<file path="src/rtl/pluto_step_pkg.sv">
// Shared constants, FSM encoding and bus-offset helpers for the step scheduler.
package pluto_step_pkg;

    localparam int DEF_N = 4;   // channels
    localparam int DEF_W = 10;  // integer position bits
    localparam int DEF_F = 11;  // fractional position bits
    localparam int DEF_T = 4;   // step/dir timer bits

    typedef enum logic {
        ST_IDLE    = 1'b0,
        ST_SERVICE = 1'b1
    } state_e;

    // Low bit of channel k's field in a flattened bus of w-bit fields.
    function automatic int fld_lo(input int k, input int w);
        return k * w;
    endfunction

endpackage

</file>
<file path="src/rtl/step_sched_if.sv">
// Register-file / pin side of the step scheduler. The register file drives
// through the master modport; the scheduler consumes through slave.
interface step_sched_if
    import pluto_step_pkg::*;
#(
    parameter int N = DEF_N,
    parameter int W = DEF_W,
    parameter int F = DEF_F,
    parameter int T = DEF_T
) ();

    logic               tick;
    logic [N*(F+1)-1:0] vel;
    logic [T-1:0]       dirtime;
    logic [T-1:0]       steptime;
    logic [N*(W+F)-1:0] pos;
    logic [N-1:0]       step;
    logic [N-1:0]       dir;
    logic               busy;
    logic               overrun;

    modport master (
        output tick, vel, dirtime, steptime,
        input  pos, step, dir, busy, overrun
    );

    modport slave (
        input  tick, vel, dirtime, steptime,
        output pos, step, dir, busy, overrun
    );

endinterface

</file>
<file path="src/rtl/stepgen_chan_next.sv">
// Next-state logic for one step/dir channel; evaluated once per service slot.
module stepgen_chan_next
    import pluto_step_pkg::*;
#(
    parameter int W = DEF_W,
    parameter int F = DEF_F,
    parameter int T = DEF_T
) (
    input  logic [W+F-1:0] pos_i,
    input  logic           step_i,
    input  logic           dir_i,
    input  logic [T-1:0]   timer_i,
    input  logic [F:0]     vel_i,
    input  logic [T-1:0]   dirtime_i,
    input  logic [T-1:0]   steptime_i,
    output logic [W+F-1:0] pos_o,
    output logic           step_o,
    output logic           dir_o,
    output logic [T-1:0]   timer_o
);

    localparam logic [T-1:0] ONE_T = 1;

    logic [W+F-1:0] pos_sum;

    // Velocity is sign-extended to the full position width; overflow wraps.
    assign pos_sum = pos_i + {{(W-1){vel_i[F]}}, vel_i};

    // Priority: pending timer, end of step pulse, direction change, accumulate.
    always_comb begin
        pos_o   = pos_i;
        step_o  = step_i;
        dir_o   = dir_i;
        timer_o = timer_i;
        if (timer_i != '0) begin
            timer_o = timer_i - ONE_T;
        end else if (step_i) begin
            step_o  = 1'b0;
            timer_o = steptime_i;
        end else if (vel_i[F] != dir_i) begin
            dir_o   = vel_i[F];
            timer_o = dirtime_i;
        end else begin
            pos_o = pos_sum;
            // |vel| <= 2^F, so bit F can flip at most once per service.
            if (pos_sum[F] != pos_i[F]) begin
                step_o  = 1'b1;
                timer_o = steptime_i;
            end
        end
    end

endmodule

</file>
<file path="src/rtl/step_sched.sv">
// Time-multiplexed step/dir generator: one shared channel datapath swept
// round-robin over N channels on each tick.
module step_sched
    import pluto_step_pkg::*;
#(
    parameter int N = DEF_N,
    parameter int W = DEF_W,
    parameter int F = DEF_F,
    parameter int T = DEF_T
) (
    input  logic         clk,
    input  logic         reset,
    step_sched_if.slave  bus
);

    localparam int PW = W + F;
    localparam int VW = F + 1;
    localparam int CW = (N > 1) ? $clog2(N) : 1;
    localparam logic [CW-1:0] LAST_CH = CW'(N - 1);
    localparam logic [CW-1:0] ONE_CH  = 1;

    state_e         state_q, state_d;
    logic [CW-1:0]  ch_q, ch_d;
    logic           overrun_q, overrun_d;

    logic [PW-1:0]  pos_q   [N];
    logic           step_q  [N];
    logic           dir_q   [N];
    logic [T-1:0]   timer_q [N];

    logic [VW-1:0]  vel_sel;
    logic [PW-1:0]  pos_nx;
    logic           step_nx;
    logic           dir_nx;
    logic [T-1:0]   timer_nx;

    // Sweep sequencer and sticky overrun flag.
    always_ff @(posedge clk) begin
        if (reset) begin
            state_q   <= ST_IDLE;
            ch_q      <= '0;
            overrun_q <= 1'b0;
        end else begin
            state_q   <= state_d;
            ch_q      <= ch_d;
            overrun_q <= overrun_d;
        end
    end

    // Next state: start a sweep on tick, walk channels, flag ticks lost mid-sweep.
    always_comb begin
        state_d   = state_q;
        ch_d      = ch_q;
        overrun_d = overrun_q;
        case (state_q)
            ST_IDLE: begin
                if (bus.tick) begin
                    state_d = ST_SERVICE;
                    ch_d    = '0;
                end
            end
            ST_SERVICE: begin
                if (bus.tick) overrun_d = 1'b1;
                if (ch_q == LAST_CH) begin
                    state_d = ST_IDLE;
                    ch_d    = '0;
                end else begin
                    ch_d = ch_q + ONE_CH;
                end
            end
            default: begin
                state_d = ST_IDLE;
                ch_d    = '0;
            end
        endcase
    end

    assign vel_sel = bus.vel[fld_lo(int'(ch_q), VW) +: VW];

    stepgen_chan_next #(.W(W), .F(F), .T(T)) u_next (
        .pos_i      (pos_q[ch_q]),
        .step_i     (step_q[ch_q]),
        .dir_i      (dir_q[ch_q]),
        .timer_i    (timer_q[ch_q]),
        .vel_i      (vel_sel),
        .dirtime_i  (bus.dirtime),
        .steptime_i (bus.steptime),
        .pos_o      (pos_nx),
        .step_o     (step_nx),
        .dir_o      (dir_nx),
        .timer_o    (timer_nx)
    );

    // Write the served channel's results back; others hold.
    always_ff @(posedge clk) begin
        if (reset) begin
            for (int k = 0; k < N; k++) begin
                pos_q[k]   <= '0;
                step_q[k]  <= 1'b0;
                dir_q[k]   <= 1'b0;
                timer_q[k] <= '0;
            end
        end else if (state_q == ST_SERVICE) begin
            pos_q[ch_q]   <= pos_nx;
            step_q[ch_q]  <= step_nx;
            dir_q[ch_q]   <= dir_nx;
            timer_q[ch_q] <= timer_nx;
        end
    end

    for (genvar k = 0; k < N; k++) begin : g_out
        assign bus.pos[k*PW +: PW] = pos_q[k];
        assign bus.step[k]         = step_q[k];
        assign bus.dir[k]          = dir_q[k];
    end

    assign bus.busy    = (state_q == ST_SERVICE);
    assign bus.overrun = overrun_q;

endmodule
</file>
<file path="src/flat_wrapper.sv">
// flat-port wrapper written by rule: the top's interface ports become plain ports
module step_sched_flat import pluto_step_pkg::*;
#(
    parameter int N = DEF_N,
    parameter int W = DEF_W,
    parameter int F = DEF_F,
    parameter int T = DEF_T
)
  (clk, reset, bus_tick, bus_vel, bus_dirtime, bus_steptime, bus_pos, bus_step, bus_dir, bus_busy, bus_overrun);
  step_sched_if #(.N(N), .W(W), .F(F), .T(T)) bus_i ();
  input  logic clk;
  input  logic reset;
  input wire logic [$bits(bus_i.tick)-1:0] bus_tick;
  input wire logic [$bits(bus_i.vel)-1:0] bus_vel;
  input wire logic [$bits(bus_i.dirtime)-1:0] bus_dirtime;
  input wire logic [$bits(bus_i.steptime)-1:0] bus_steptime;
  output wire logic [$bits(bus_i.pos)-1:0] bus_pos;
  output wire logic [$bits(bus_i.step)-1:0] bus_step;
  output wire logic [$bits(bus_i.dir)-1:0] bus_dir;
  output wire logic [$bits(bus_i.busy)-1:0] bus_busy;
  output wire logic [$bits(bus_i.overrun)-1:0] bus_overrun;
  assign bus_i.tick = bus_tick;
  assign bus_i.vel = bus_vel;
  assign bus_i.dirtime = bus_dirtime;
  assign bus_i.steptime = bus_steptime;
  assign bus_pos = bus_i.pos;
  assign bus_step = bus_i.step;
  assign bus_dir = bus_i.dir;
  assign bus_busy = bus_i.busy;
  assign bus_overrun = bus_i.overrun;
  step_sched #(.N(N), .W(W), .F(F), .T(T)) u_core (.clk(clk), .reset(reset), .bus(bus_i));
endmodule
</file>
<file path="config.mk">
export PLATFORM = ihp-sg13g2
export DESIGN_NAME = step_sched_flat
export DESIGN_NICKNAME = d
export VERILOG_FILES = /design/src/rtl/pluto_step_pkg.sv /design/src/rtl/step_sched_if.sv /design/src/rtl/stepgen_chan_next.sv /design/src/rtl/step_sched.sv /design/src/flat_wrapper.sv
export SDC_FILE = /design/constraint.sdc
export NUM_CORES = 1
export LEC_CHECK = 0
export BUFFER_PORTS_ARGS = -buffer_cell sg13g2_buf_1
export CAP_MARGIN = 20
export CORE_MARGIN = 35
export CORE_UTILIZATION = 50
export CTS_CLUSTER_SIZE = 5
export DETAILED_ROUTE_END_ITERATION = 16
export PLACE_DENSITY = 0.71
export RECOVER_POWER = 100
export REMOVE_ABC_BUFFERS = 1
export SETUP_SLACK_MARGIN = 0.3
export SLEW_MARGIN = 20
export SYNTH_ARGS = -nofsm -noshare
export SYNTH_HDL_FRONTEND = slang
export SYNTH_SLANG_ARGS = --single-unit
export TNS_END_PERCENT = 50
</file>
<file path="constraint.sdc">
create_clock -name clk -period 2.25 [get_ports clk]
set_input_delay 0.1125 -clock clk [delete_from_list [all_inputs] [get_ports clk]]
set_output_delay 0.1125 -clock clk [all_outputs]
set_load 0.03 [all_outputs]
</file>
# Yosys cells after proc, flatten, opt, wreduce, memory -nomap -nowiden
# Memory sizes are Yosys's and may differ from the RTL's. A register that Yosys moved wholly into a read port is not among the register bits.
# Cells that the tools add are included.
totals:
  ff_bits: 4
  ram_bits: 108
  inputBits: 59
  out_inout_bits: 94
  n_memories: 4
op_classes:
  addsub: 3
  multipliers: 1
  eq_ne: 4
  shifts: 1
  n_mux: 45
  n_bitwise: 1
  n_reduce_logical: 6
memory_table:
  columns: ["memory", "depth", "word_bits", "read_ports", "rd_ports_with_merged_regs", "wr", "line_no", "text"]
  rows:
  - ["u_core.pos_q", 4, 21, 5, 1, 4, "step_sched.sv:26", "logic [PW-1:0] pos_q [N];"]
  - ["u_core.timer_q", 4, 4, 1, 1, 4, "step_sched.sv:29", "logic [T-1:0] timer_q [N];"]
  - ["u_core.dir_q", 4, 1, 5, 1, 4, "step_sched.sv:28", "logic dir_q [N];"]
  - ["u_core.step_q", 4, 1, 5, 1, 4, "step_sched.sv:27", "logic step_q [N];"]
op_table:
  columns: ["cell", "count"]
  rows:
  - ["$mux W21", 4]
  - ["$shiftx A48 B32 Y12", 1]
  - ["$mux W2", 14]
  - ["$add A21 B21 Y21", 1]
  - ["$reduce_or A21 Y1", 1]
  - ["$mux W1", 20]
  - ["$mux W4", 5]
  - ["$mul A2 B2 Y4 const B", 1]
  - ["$pmux W2 S2", 1]
  - ["$reduce_bool A4 Y1", 1]
  - ["$reduce_or A4 Y1", 1]
  - ["$sub A4 B1 Y4 const B", 1]
  - ["$add A2 B1 Y2 const B", 1]
  - ["$eq A2 B2 Y1 const B", 1]
  - ["$ne A1 B1 Y1", 2]
  - ["$ne A2 B2 Y1 const B", 1]
  - ["$pmux W1 S2", 1]
  - ["$reduce_and A2 Y1", 1]
  - ["$reduce_or A1 Y1", 2]
  - ["$not A1 Y1", 1]

# Depth between registers and ports, before layout
# Gate-level depths: netlist (run 1).
depth:
  ltp_word: 9
  ltp_mapped: 15
  mapped_depth_nobuf: 9

# By module
# Synthesis (run 1) repeated with hierarchy kept, for this count alone.
hier_totals:
  hier_cells: 702
  hier_area_um2: 13074.6
modules_own_cells:
  columns: ["mod", "n_inst", "cells_each", "area_each_um2", "seq_area_each_um2"]
  rows:
  - ["step_sched", 1, 495, 10879.1, 5584.7]
  - ["stepgen_chan_next", 1, 207, 2195.4, 0.0]

# Least setup slack after synthesis (run 1)
# OpenSTA, ideal clock, no wires.
synth_path:
  kind: "register -> register"
  from: "register (tool-made name)"
  to: "memory u_core.timer_q[2][1] (netlist bit)"
  t_arrival_ns: 1.912
  path_slack_ns: 0.207
  stages_incl_launch_ff: 12
  n_path_buf: 2
  period_less_slack_ns: 2.043
  cell_sequence: "dfrbpq_1 -> buf_16 -> mux4_1 -> a21o_1 -> a221oi_1 -> or4_1 -> nand4_1 -> buf_4 -> a21oi_2 -> mux2_2 -> a221oi_1 -> a21oi_1"
synth_rtl:
  columns: ["element", "line_no"]
  rows:
  - ["end: declaration", "step_sched.sv:29"]

==> flow_metrics.tcl, run 1 <==
set metrics [dict create \
    crit_fanout 8 \
    final-max-slew-violation-count 0 \
    cts_max_level 5 \
    worstHoldPathType "input port to register" \
    sw_frac_of_total_pct 24.08 \
    initialDrtViolationCount 476 \
    period_share_pct 94.64 \
    grt_pass1_vias 7888 \
    yosysUniqueCellTypes 40 \
    required_ps 2500 \
    layout_setup_ws_ps 120.5 \
    synth_simple_gate_area_share_pct 25.48 \
    syn2layout_area_growth_pct 31.23 \
    tapCellCount 0 \
    ctsRootBufferMaster "buf_8" \
    slew_headroom_pct 86.12 \
    synthCells 898 \
    dp_hpwl_microns 30360 \
    slowest_stage "or4_1" \
    synth_comb_area_leader "simple AND/OR/NAND/NOR gates" \
    grt_use_total_pct 8.927 \
    cp-end-kind "register" \
    placed_cell_area_sq_um 16160 \
    clk_latency_ps 380 \
    grt_max_degree 17 \
    synth_compound_area_share_pct 13.22 \
    yosysSeqAreaShare_pct 39.08 \
    finalSetupTns_ps 0 \
    finalSetupViolCount 0 \
    p_sw_w 0.001782 \
    cts_buffer_depth 3 \
    arrival_ps 2380 \
    dp_cells 1188 \
    yosys_warnings 1 \
    via_per_inst 6.020 \
    p_int_w 0.005618 \
    crit_type "register to register" \
    grt_first_pass_wirelength_microns 58420 \
    synth_xor_area_share_pct 2.234 \
    multi_input_area_sq_um 7688 \
    final_nets 1384 \
    power.density_nw_per_um2 394.6 \
    period_needed_ps 2129 \
    power_frac_seq_pct 39.9 \
    io_buffers 152 \
    dieArea_sq_um 57150 \
    netlist_area_sq_um 14290 \
    start_util_pct 52.04 \
    ant_nets 0 \
    die_w_microns 239.1 \
    gp_congestion 0.5491 \
    place_ws_ps -22.46 \
    insertedDiodeCount 0 \
    worstHoldStart "bus_dirtime[3]" \
    finClkSkew_ps 12.51 \
    power_leakage_nw 656.2 \
    syn_avg_cell_area_sq_um 15.92 \
    wirelength_microns 39540 \
    drc 0 \
    fmax_ghz 0.4696 \
    design_area_sq_um 18760 \
    worstSetupStartpointType "register" \
    antenna_found_initial 0 \
    worst_pin_slew_ps 348.0 \
    status "complete, but fails checks" \
    cts.sinks 114 \
    total_power_w 0.007400 \
    ys.flop_type "dfrbpq_1" \
    die_y_microns 239.1 \
    fin_cells 1337 \
    rows 43 \
    rsz0062_at_grt "true" \
    synthMuxAreaShare_pct 11.81 \
    drive_gt1_share_pct 10.40 \
    vias 8049 \
    ir_worst_vdd_mv 7.213 \
    io_pins 153 \
    drv_fanout 1 \
    maxCapViolCount 0 \
    cpPeakStageDelay_ps 260 \
    first_pass_iters 5 \
    regArea_sq_um 5590 \
    final_hold_viol_count 0 \
    cts_tree "built" \
    crit_top_cell "buf_1" \
    cts_buffers 49 \
    worstPathCellList "buf_8, buf_16, mux4_1, or4_1, nor3_2, buf_1, nand3b_1, buf_1, nor2_2, buf_1, nand3_1, a22oi_1, a21oi_1, a21oi_1" \
    synth-seq-cells 114 \
    fp.coreArea_sq_um 27460 \
    clockPowerShare_pct 40.6 \
    clk_pin_slew_ps 30 \
    violations "fanout limit" \
    wire_per_inst_microns 29.58 \
    fill_cells 1369 \
    grt-ovfl-total 0 \
    combPwrFrac_pct 19.6 \
]
[final timing paths]
path | to | slack, ps | depth (start not counted)
hold / removal | u_core.timer_q[0][3] | 120 | 4
hold reg to reg | u_core.timer_q[3][2] | 280 | 2
setup reg to reg | u_core.pos_q[2][19] | 120 | 14
setup / recovery | u_core.pos_q[2][19] | 120 | 14
[Yosys cell counts, types with 18 or more instances]
library cell,count,area [sq um]
buf_1,65,471.7
buf_2,22,199.6
a22oi_1,22,238.7
nor2_1,62,450.0
nand3_1,75,680.4
o21ai_1,104,943.5
inv_1,18,97.98
mux4_1,39,1486
nor3_1,20,181.4
and2_1,29,263.1
a21oi_1,42,381.0
nand2_1,92,667.7
dfrbpq_1,114,5585
[cell type report]
class | instances | share of cell area [%]
multi-input cells | 662 | 40.99
clock buffers | 49 | 8.020
flip-flops and latches | 114 | 29.81
clock inverters | 14 | 0.4063
repair buffers | 366 | 15.85
tie cells | 114 | 4.411
inverters | 18 | 0.5224
[critical path: cells and delay by family, from the launching register on]
family,cells,cell delay (ps)
AND/OR/NAND/NOR,5,750
buffers and inverters,5,590
multiplexers,1,230
AO/OA/AOI/OAI,3,220
flip-flops,1,220
[state kept, by name, summed over array words and instances (netlist names), named ones only]
signal,flops
u_core.pos_q,84
u_core.timer_q,16
u_core.dir_q,4
u_core.step_q,4
u_core.ch_q,2
u_core.bus.busy,1
u_core.bus.overrun,1
[per-stage QoR]
stage | hold slack (ps) | util, %
finish | 123.8 | 68.29
global route | 136.3 | 68.29
CTS | 108.8 | 67.57
detailed placement | 279.0 | 58.86
global placement | 268.9 | 58.86
floorplan | 165.2 | -
[power by group through the flow]
stage / Sequential [W] / Combinational, W / Clock [W]
floorplan: 0.00304 / 0.000745 / 0
global placement: 0.00297 / 0.00123 / 0
detailed placement: 0.00297 / 0.00124 / 0
CTS: 0.00295 / 0.00142 / 0.00300
global route: 0.00296 / 0.00157 / 0.00312
finish: 0.00295 / 0.00145 / 0.00300
[cells in the final DEF, fill, tap and decap left out, types with 10 or more instances in the layout]
cell type	Yosys	routed
o21ai_1	104	104
nand2_1	92	89
nand4_1	14	14
buf_16	4	17
nor3_2	6	13
xor2_1	11	11
tiehi	1	114
inv_1	18	32
or4_1	17	17
mux4_1	39	39
nand3_1	75	75
a21oi_1	42	38
nor2b_1	14	12
or2_1	17	17
nor3_1	20	13
dfrbpq_1	114	111
a21o_1	12	10
nor4_1	16	13
buf_1	65	327
buf_2	22	20
xnor2_1	11	11
and2_1	29	28
buf_8	4	45
a22oi_1	22	22
nor2_1	62	57
[timing repair]
action,CTS,global route
setup buffers,63,22
hold buffers,1,0
hold endpoints to repair,2,0
pin swaps,71,51
resized for setup,50,26
setup endpoints to repair,100,100
[kinds of logic (layout without fill, tap and decap cells)]
family | Yosys count | count (layout)
buf+inv | 121 | 447
simple gates | 398 | 398
other cells | 1 | 114
flops | 114 | 114
compound gates | 192 | 192
xor+xnor | 22 | 22
mux | 50 | 50
[layer usage]
metal | track usage, % | wire length (microns) | up-vias
Metal1 | - | - | 4090
Metal2 | 22.38 | 20810 | 3696
Metal3 | 14.02 | 17270 | 260
Metal4 | 0.1190 | 1447 | 3
Metal5 | 0 | 13 | -
Note: power is estimated with default switching activity, not from simulation.
==> inputs of run 2 (changes only) <==
Settings changed: ABC_AREA set to 1, PLACE_DENSITY 0.71 to 0.72, SLEW_MARGIN 20 to not set.
==> run 2 against run 1 <==
Net effect:
- the flow finishes with violations (fanout limit, setup timing)
- sequential cell count unchanged
- sequential share of layout area is 1.6 points higher
- total power decreased by 5.9%
- global-route usage grew 0.36 points
- combinational power is 24% lower
- setup slack got worse by 450 ps
- count of clock-buffer cells in the layout did not move
- register-to-register slack got worse by 450 ps
- clock skew rose by 1.6 ps
- final area shrank 5.1%
- area after synthesis down 12%
- non-clock buffer count is 33 higher
- critical path type unchanged
==> flow_metrics.tcl, run 2 <==
set metrics [dict create \
    vias 7726 \
    ys.flop_type "dfrbpq_1" \
    period_share_pct 114.7 \
    synthCells 910 \
    grt_use_total_pct 9.290 \
    grt_pass1_vias 7659 \
    synth_top_area_cell "dfrbpq_1" \
    cts_max_level 5 \
    multi_input_area_sq_um 6147 \
    clk_pin_slew_ps 20 \
    required_ps 2500 \
    start_util_pct 51.20 \
    ant_nets 0 \
    cts_buffers 49 \
    ys_top_cells_by_count "nand2_1, o21ai_1, dfrbpq_1" \
    final-max-slew-violation-count 0 \
    dieArea_sq_um 52130 \
    tapCellCount 0 \
    initialDrtViolationCount 471 \
    final_common_cell "buf_1" \
    hold_depth 6 \
    ir_worst_vdd_mv 6.607 \
    violations "fanout limit, setup timing" \
    crit_top_cell "buf_1" \
    maxCapViolCount 0 \
    fmax_ghz 0.3875 \
    wire_per_inst_microns 26.03 \
    io_pins 153 \
    yosysMostFrequentCell "nand2_1" \
    largest_reg_flops 84 \
    rows 41 \
    finalSetupTns_ps -11880 \
    grt-ovfl-total 0 \
    arrival_ps 2830 \
    power_leakage_nw 530.4 \
    die_w_microns 228.3 \
    grt_max_degree 17 \
    design_area_sq_um 17800 \
    final_nets 1476 \
    wirelength_microns 37200 \
    rr_worst_depth 31 \
    syn2layout_area_growth_pct 42.01 \
    cts_buffer_depth 3 \
    synth_area_leaders "dfrbpq_1, nand2_1, o21ai_1, a21oi_1, nor2_1" \
    place_ws_ps -170.0 \
    grt_first_pass_wirelength_microns 54360 \
    synth-seq-cells 114 \
    drv_fanout 1 \
    finalSetupViolCount 72 \
    crit_fanout 7 \
    status "complete, but fails checks" \
    first_pass_iters 5 \
    slowest_stage "dfrbpq_2" \
    final_hold_viol_count 0 \
    insertedDiodeCount 0 \
    synth_top_area_share_pct 44.57 \
    drive_gt1_share_pct 14.63 \
    largest_registers "u_core.pos_q x84, u_core.timer_q x16" \
    clk_latency_ps 380 \
    antenna_found_initial 0 \
    largest-register "u_core.pos_q" \
    placed_cell_area_sq_um 15400 \
    layout_setup_ws_ps -330.6 \
    cts_tree "built" \
    cp-end-kind "register" \
    slew_headroom_pct 77.96 \
    yosysSeqAreaShare_pct 44.57 \
    via_per_inst 5.407 \
    crit_type "register to register" \
    syn_avg_cell_area_sq_um 13.77 \
    regArea_sq_um 5590 \
    rsz0062_at_grt "true" \
    netlist_area_sq_um 12530 \
    final_cell_mix "buf_1, nand2_1, o21ai_1" \
    fp.coreArea_sq_um 24470 \
    worstSetupStartpointType "register" \
    die_y_microns 228.3 \
    worstHoldPathType "input port to register" \
    cpPeakStageDelay_ps 200 \
    drc 0 \
    power.density_nw_per_um2 391.2 \
    hold_ws_ps 180.5 \
    finClkSkew_ps 14.10 \
    cts.sinks 114 \
    gp_congestion 0.5496 \
    yosysUniqueCellTypes 35 \
    fill_cells 1189 \
    total_power_w 0.006962 \
    io_buffers 152 \
    yosys_warnings 1 \
    worst_pin_slew_ps 552.7 \
    dp_hpwl_microns 28130 \
    period_needed_ps 2581 \
    ctsRootBufferMaster "buf_8" \
]
==> run 2: cell types whose count changed in the layout (fill, tap and decap cells not counted), moves of 13 or more <==
cell     previous run  this run
a21oi_1            38        74
mux4_1             39         0
or2_1              17         1
nor3_2             13         0
or4_1              17         0
nand2_2             4        49
nand2_1            89       172
nor4_1             13         0
buf_2              20        48
nand3_1            75        36
and2_1             28         6
o21ai_1           104       129
inv_1              32        78
==> run 2: final timing paths <==
kind | slack, ps | endpoint | startpoint
setup / recovery | -330 | u_core.pos_q[3][6] | register
setup reg to reg | -330 | u_core.pos_q[3][6] | register
hold / removal | 180 | u_core.timer_q[1][1] | bus_steptime[1]
hold reg to reg | 280 | u_core.bus.overrun | u_core.bus.overrun
==> run 2: layer usage <==
metal / up-vias / wire length [microns] / GRT usage, %
Metal1: 3996 / - / -
Metal3: 326 / 15950 / 14.48
Metal2: 3404 / 18920 / 23.11
Metal4: 0 / 2327 / 0.5071
Metal5: - / 0 / 0
==> run 2: kinds of logic after synthesis <==
group | synth area share [%]
simple gates | 24.03
other cells | 0.05792
mux | 0.2896
buf+inv | 8.021
xor+xnor | 2.896
compound gates | 20.13
flops | 44.57
==> run 2: timing repair <==
action | CTS | global route
resized for setup | 46 | 46
setup buffers | 46 | 12
hold buffers | 3 | 0
endpoints found under the setup margin | 104 | 108
pin swaps | 29 | 28
endpoints found under the hold margin | 4 | 0
==> run 2: through the flow <==
stage | std cells | util [%]
after CTS | 1417 | 71.78
after global routing | 1429 | 72.72
after detailed placement | 1305 | 62.90
final | 1429 | 72.72
after floorplan | 967 | -
after global placement | 1305 | 62.90
==> run 2: cell type report <==
class	count	area share (%)
multi-input cells	668	34.54
clock buffers	49	8.451
flip-flops and latches	114	31.41
repair buffers	399	18.12
clock inverters	14	0.4282
tie cells	114	4.649
inverters	71	2.406
==> run 2: power by group <==
part           total, W  internal [W]  switching, W
logic           0.00110      0.000418      0.000685
clock network   0.00298       0.00212      0.000861
registers       0.00287       0.00284     0.0000367
==> run 2: critical path, delay by kind of cell, from the launching register on <==
kind                   cells  cell delay, ps
AOI/OAI and AO/OA          3             290
buffers and inverters     17            1270
DFF                        1             200
and+or+nand+nor           11             700
==> inputs of run 3 (changes only) <==
Settings changed: CORE_ASPECT_RATIO set to 0.75.
==> run 3 against run 2 <==
Net effect:
- the run still ends with fanout limit, setup timing unresolved
- final area decreased by 1.9%
- setup slack gained 160 ps
- critical path depth fell by 4
- die area grew 0.44%
- critical path type unchanged
- via count is 1.7% lower
- register-to-register slack better by 160 ps
- global-route usage increased by 0.071 points
- clock skew is 6.9 ps lower
- sequential power barely moved
- sequential cell count stayed put
- hold slack lost 13 ps
- fmax rose by 6.8%
==> flow_metrics.tcl, run 3 (synthesis results as in run 2) <==
set metrics [dict create \
    io_pins 153 \
    grt-ovfl-total 0 \
    cts_buffers 49 \
    die_w_microns 252.8 \
    p_int_w 0.005354 \
    final_cell_mix "buf_1, nand2_1, o21ai_1" \
    clk_pin_slew_ps 20 \
    drive_gt1_share_pct 12.83 \
    io_buffers 152 \
    tapCellCount 0 \
    wirelength_microns 37700 \
    fp.coreArea_sq_um 24130 \
    ctsRootBufferMaster "buf_8" \
    drc 0 \
    worstSetupStartpointType "register" \
    power_leakage_nw 519.5 \
    period_needed_ps 2417 \
    largest-register "u_core.pos_q" \
    cts_tree "built" \
    cts_buffer_depth 3 \
    ir_worst_vdd_mv 10.77 \
    dp_hpwl_microns 29730 \
    hold_ws_ps 167.5 \
    finClkSkew_ps 7.163 \
    drv_fanout 1 \
    wire_per_inst_microns 26.87 \
    p_sw_w 0.001581 \
    initialDrtViolationCount 486 \
    power_frac_seq_pct 41.5 \
    status "complete, but fails checks" \
    required_ps 2480 \
    power.density_nw_per_um2 397.4 \
    combPwrFrac_pct 15.4 \
    worstHoldPathType "input port to register" \
    die_y_microns 207.1 \
    ant_nets 0 \
    grt_pass1_vias 7816 \
    period_share_pct 107.4 \
    rows 35 \
    cp-end-kind "register" \
    rsz0062_at_grt "true" \
    clockPowerShare_pct 43.1 \
    vias 7596 \
    dieArea_sq_um 52360 \
    antenna_found_initial 0 \
    syn2layout_area_growth_pct 39.26 \
    final_hold_viol_count 0 \
    violations "fanout limit, setup timing" \
    place_ws_ps -161.6 \
    maxCapViolCount 0 \
    cts_max_level 5 \
    fin_cells 1403 \
    largest_registers "u_core.pos_q x84, u_core.timer_q x16" \
    layout_setup_ws_ps -167.1 \
    gp_congestion 0.5409 \
    start_util_pct 51.93 \
    clk_latency_ps 370 \
    slew_headroom_pct 81.21 \
    final_common_cell "buf_1" \
    grt_max_degree 17 \
    cts.sinks 114 \
    final_nets 1450 \
    final-max-slew-violation-count 0 \
    fmax_ghz 0.4137 \
    dp_cells 1303 \
    finalSetupViolCount 59 \
    via_per_inst 5.414 \
    sw_frac_of_total_pct 22.80 \
    grt_first_pass_wirelength_microns 55990 \
    arrival_ps 2650 \
    grt_use_total_pct 9.361 \
    largest_reg_flops 84 \
    worst_pin_slew_ps 471.1 \
    first_pass_iters 4 \
    crit_type "register to register" \
    insertedDiodeCount 0 \
    crit_fanout 7 \
]
==> run 3: cell types whose count changed in the layout (fill, tap and decap cells not counted), sizes merged <==
| cell | previous run | this run |
|---|---|---|
| dlygate4sd3 | 3 | 1 |
| buf | 445 | 421 |
==> run 3: layout make-up <==
cell class | count | area [sq um]
inverter | 71 | 419.1
sequential | 114 | 5590
tie | 114 | 827.4
multi-input combinational | 668 | 6091
timing repair buffer | 373 | 2945
clock buffer | 49 | 1504
clock inverter | 14 | 76.20
fill | 1209 | 6679
==> run 3: what timing repair did <==
| item | 4_1_cts | 5_1_grt |
|---|---|---|
| hold endpoints to repair | 1 | 0 |
| pin swaps | 25 | 31 |
| setup buffers | 32 | 4 |
| gates resized for setup | 39 | 28 |
| hold buffers | 1 | 0 |
| setup endpoints to repair | 108 | 108 |
==> run 3: path summary, 6_finish.rpt <==
kind | from | to | slack, ps | cells past startpoint
min reg2reg | u_core.timer_q[2][1] | u_core.timer_q[2][1] | 290 | 2
max | register | u_core.timer_q[1][1] | -170 | 27
min | bus_steptime[1] | u_core.timer_q[2][1] | 170 | 5
max reg2reg | register | u_core.timer_q[1][1] | -170 | 27
==> run 3: power by group through the flow <==
stage	clock network, W	registers [W]	logic (W)
2_1_floorplan	0	0.00295	0.000477
3_3_place_gp	0	0.00289	0.000949
3_5_place_dp	0	0.00289	0.000964
4_1_cts	0.00299	0.00288	0.00102
5_1_grt	0.00310	0.00288	0.00116
6_report	0.00299	0.00288	0.00107
==> run 3: critical path: stages (launching register included) <==
cell and delay (ps):
dfrbpq_2 200, buf_2 90, inv_4 50, nand2_1 50, nor2b_1 80, nor2_2 80
nand2_2 60, o21ai_1 160, nand2_2 80, nand2_2 50, nand2_2 50, nand2_2 30
nand3_1 110, nand2_2 70, nand2_2 50, nand2_2 40, nand2_2 50, nand3_1 70
nand3_1 100, nand2_2 60, xnor2_1 90, buf_8 110, buf_1 70, o21ai_1 100
nand2b_2 60, nand2_2 30, nand3_1 150, o21ai_1 120
==> run 3: metal layers <==
metal	vias to the layer above	GRT usage [%]	share of wire (%)	wire length, microns
Metal5	-	0	0	0
Metal1	3950	-	-	-
Metal2	3409	22.32	50	18820
Metal3	237	15.67	46	17220
Metal4	0	0.1983	4.4	1655
==> run 3: stage by stage <==
stage	total power, W	utilization [%]	instance area (sq um)	setup TNS, ps
global placement	0.003841	63.59	15350	-346.1
CTS	0.006890	71.74	17310	-291.3
detailed placement	0.003858	63.59	15350	-4057
global route	0.007149	72.32	17450	-18160
floorplan	0.003426	-	12760	-51390
finish	0.006935	72.32	17450	-5219
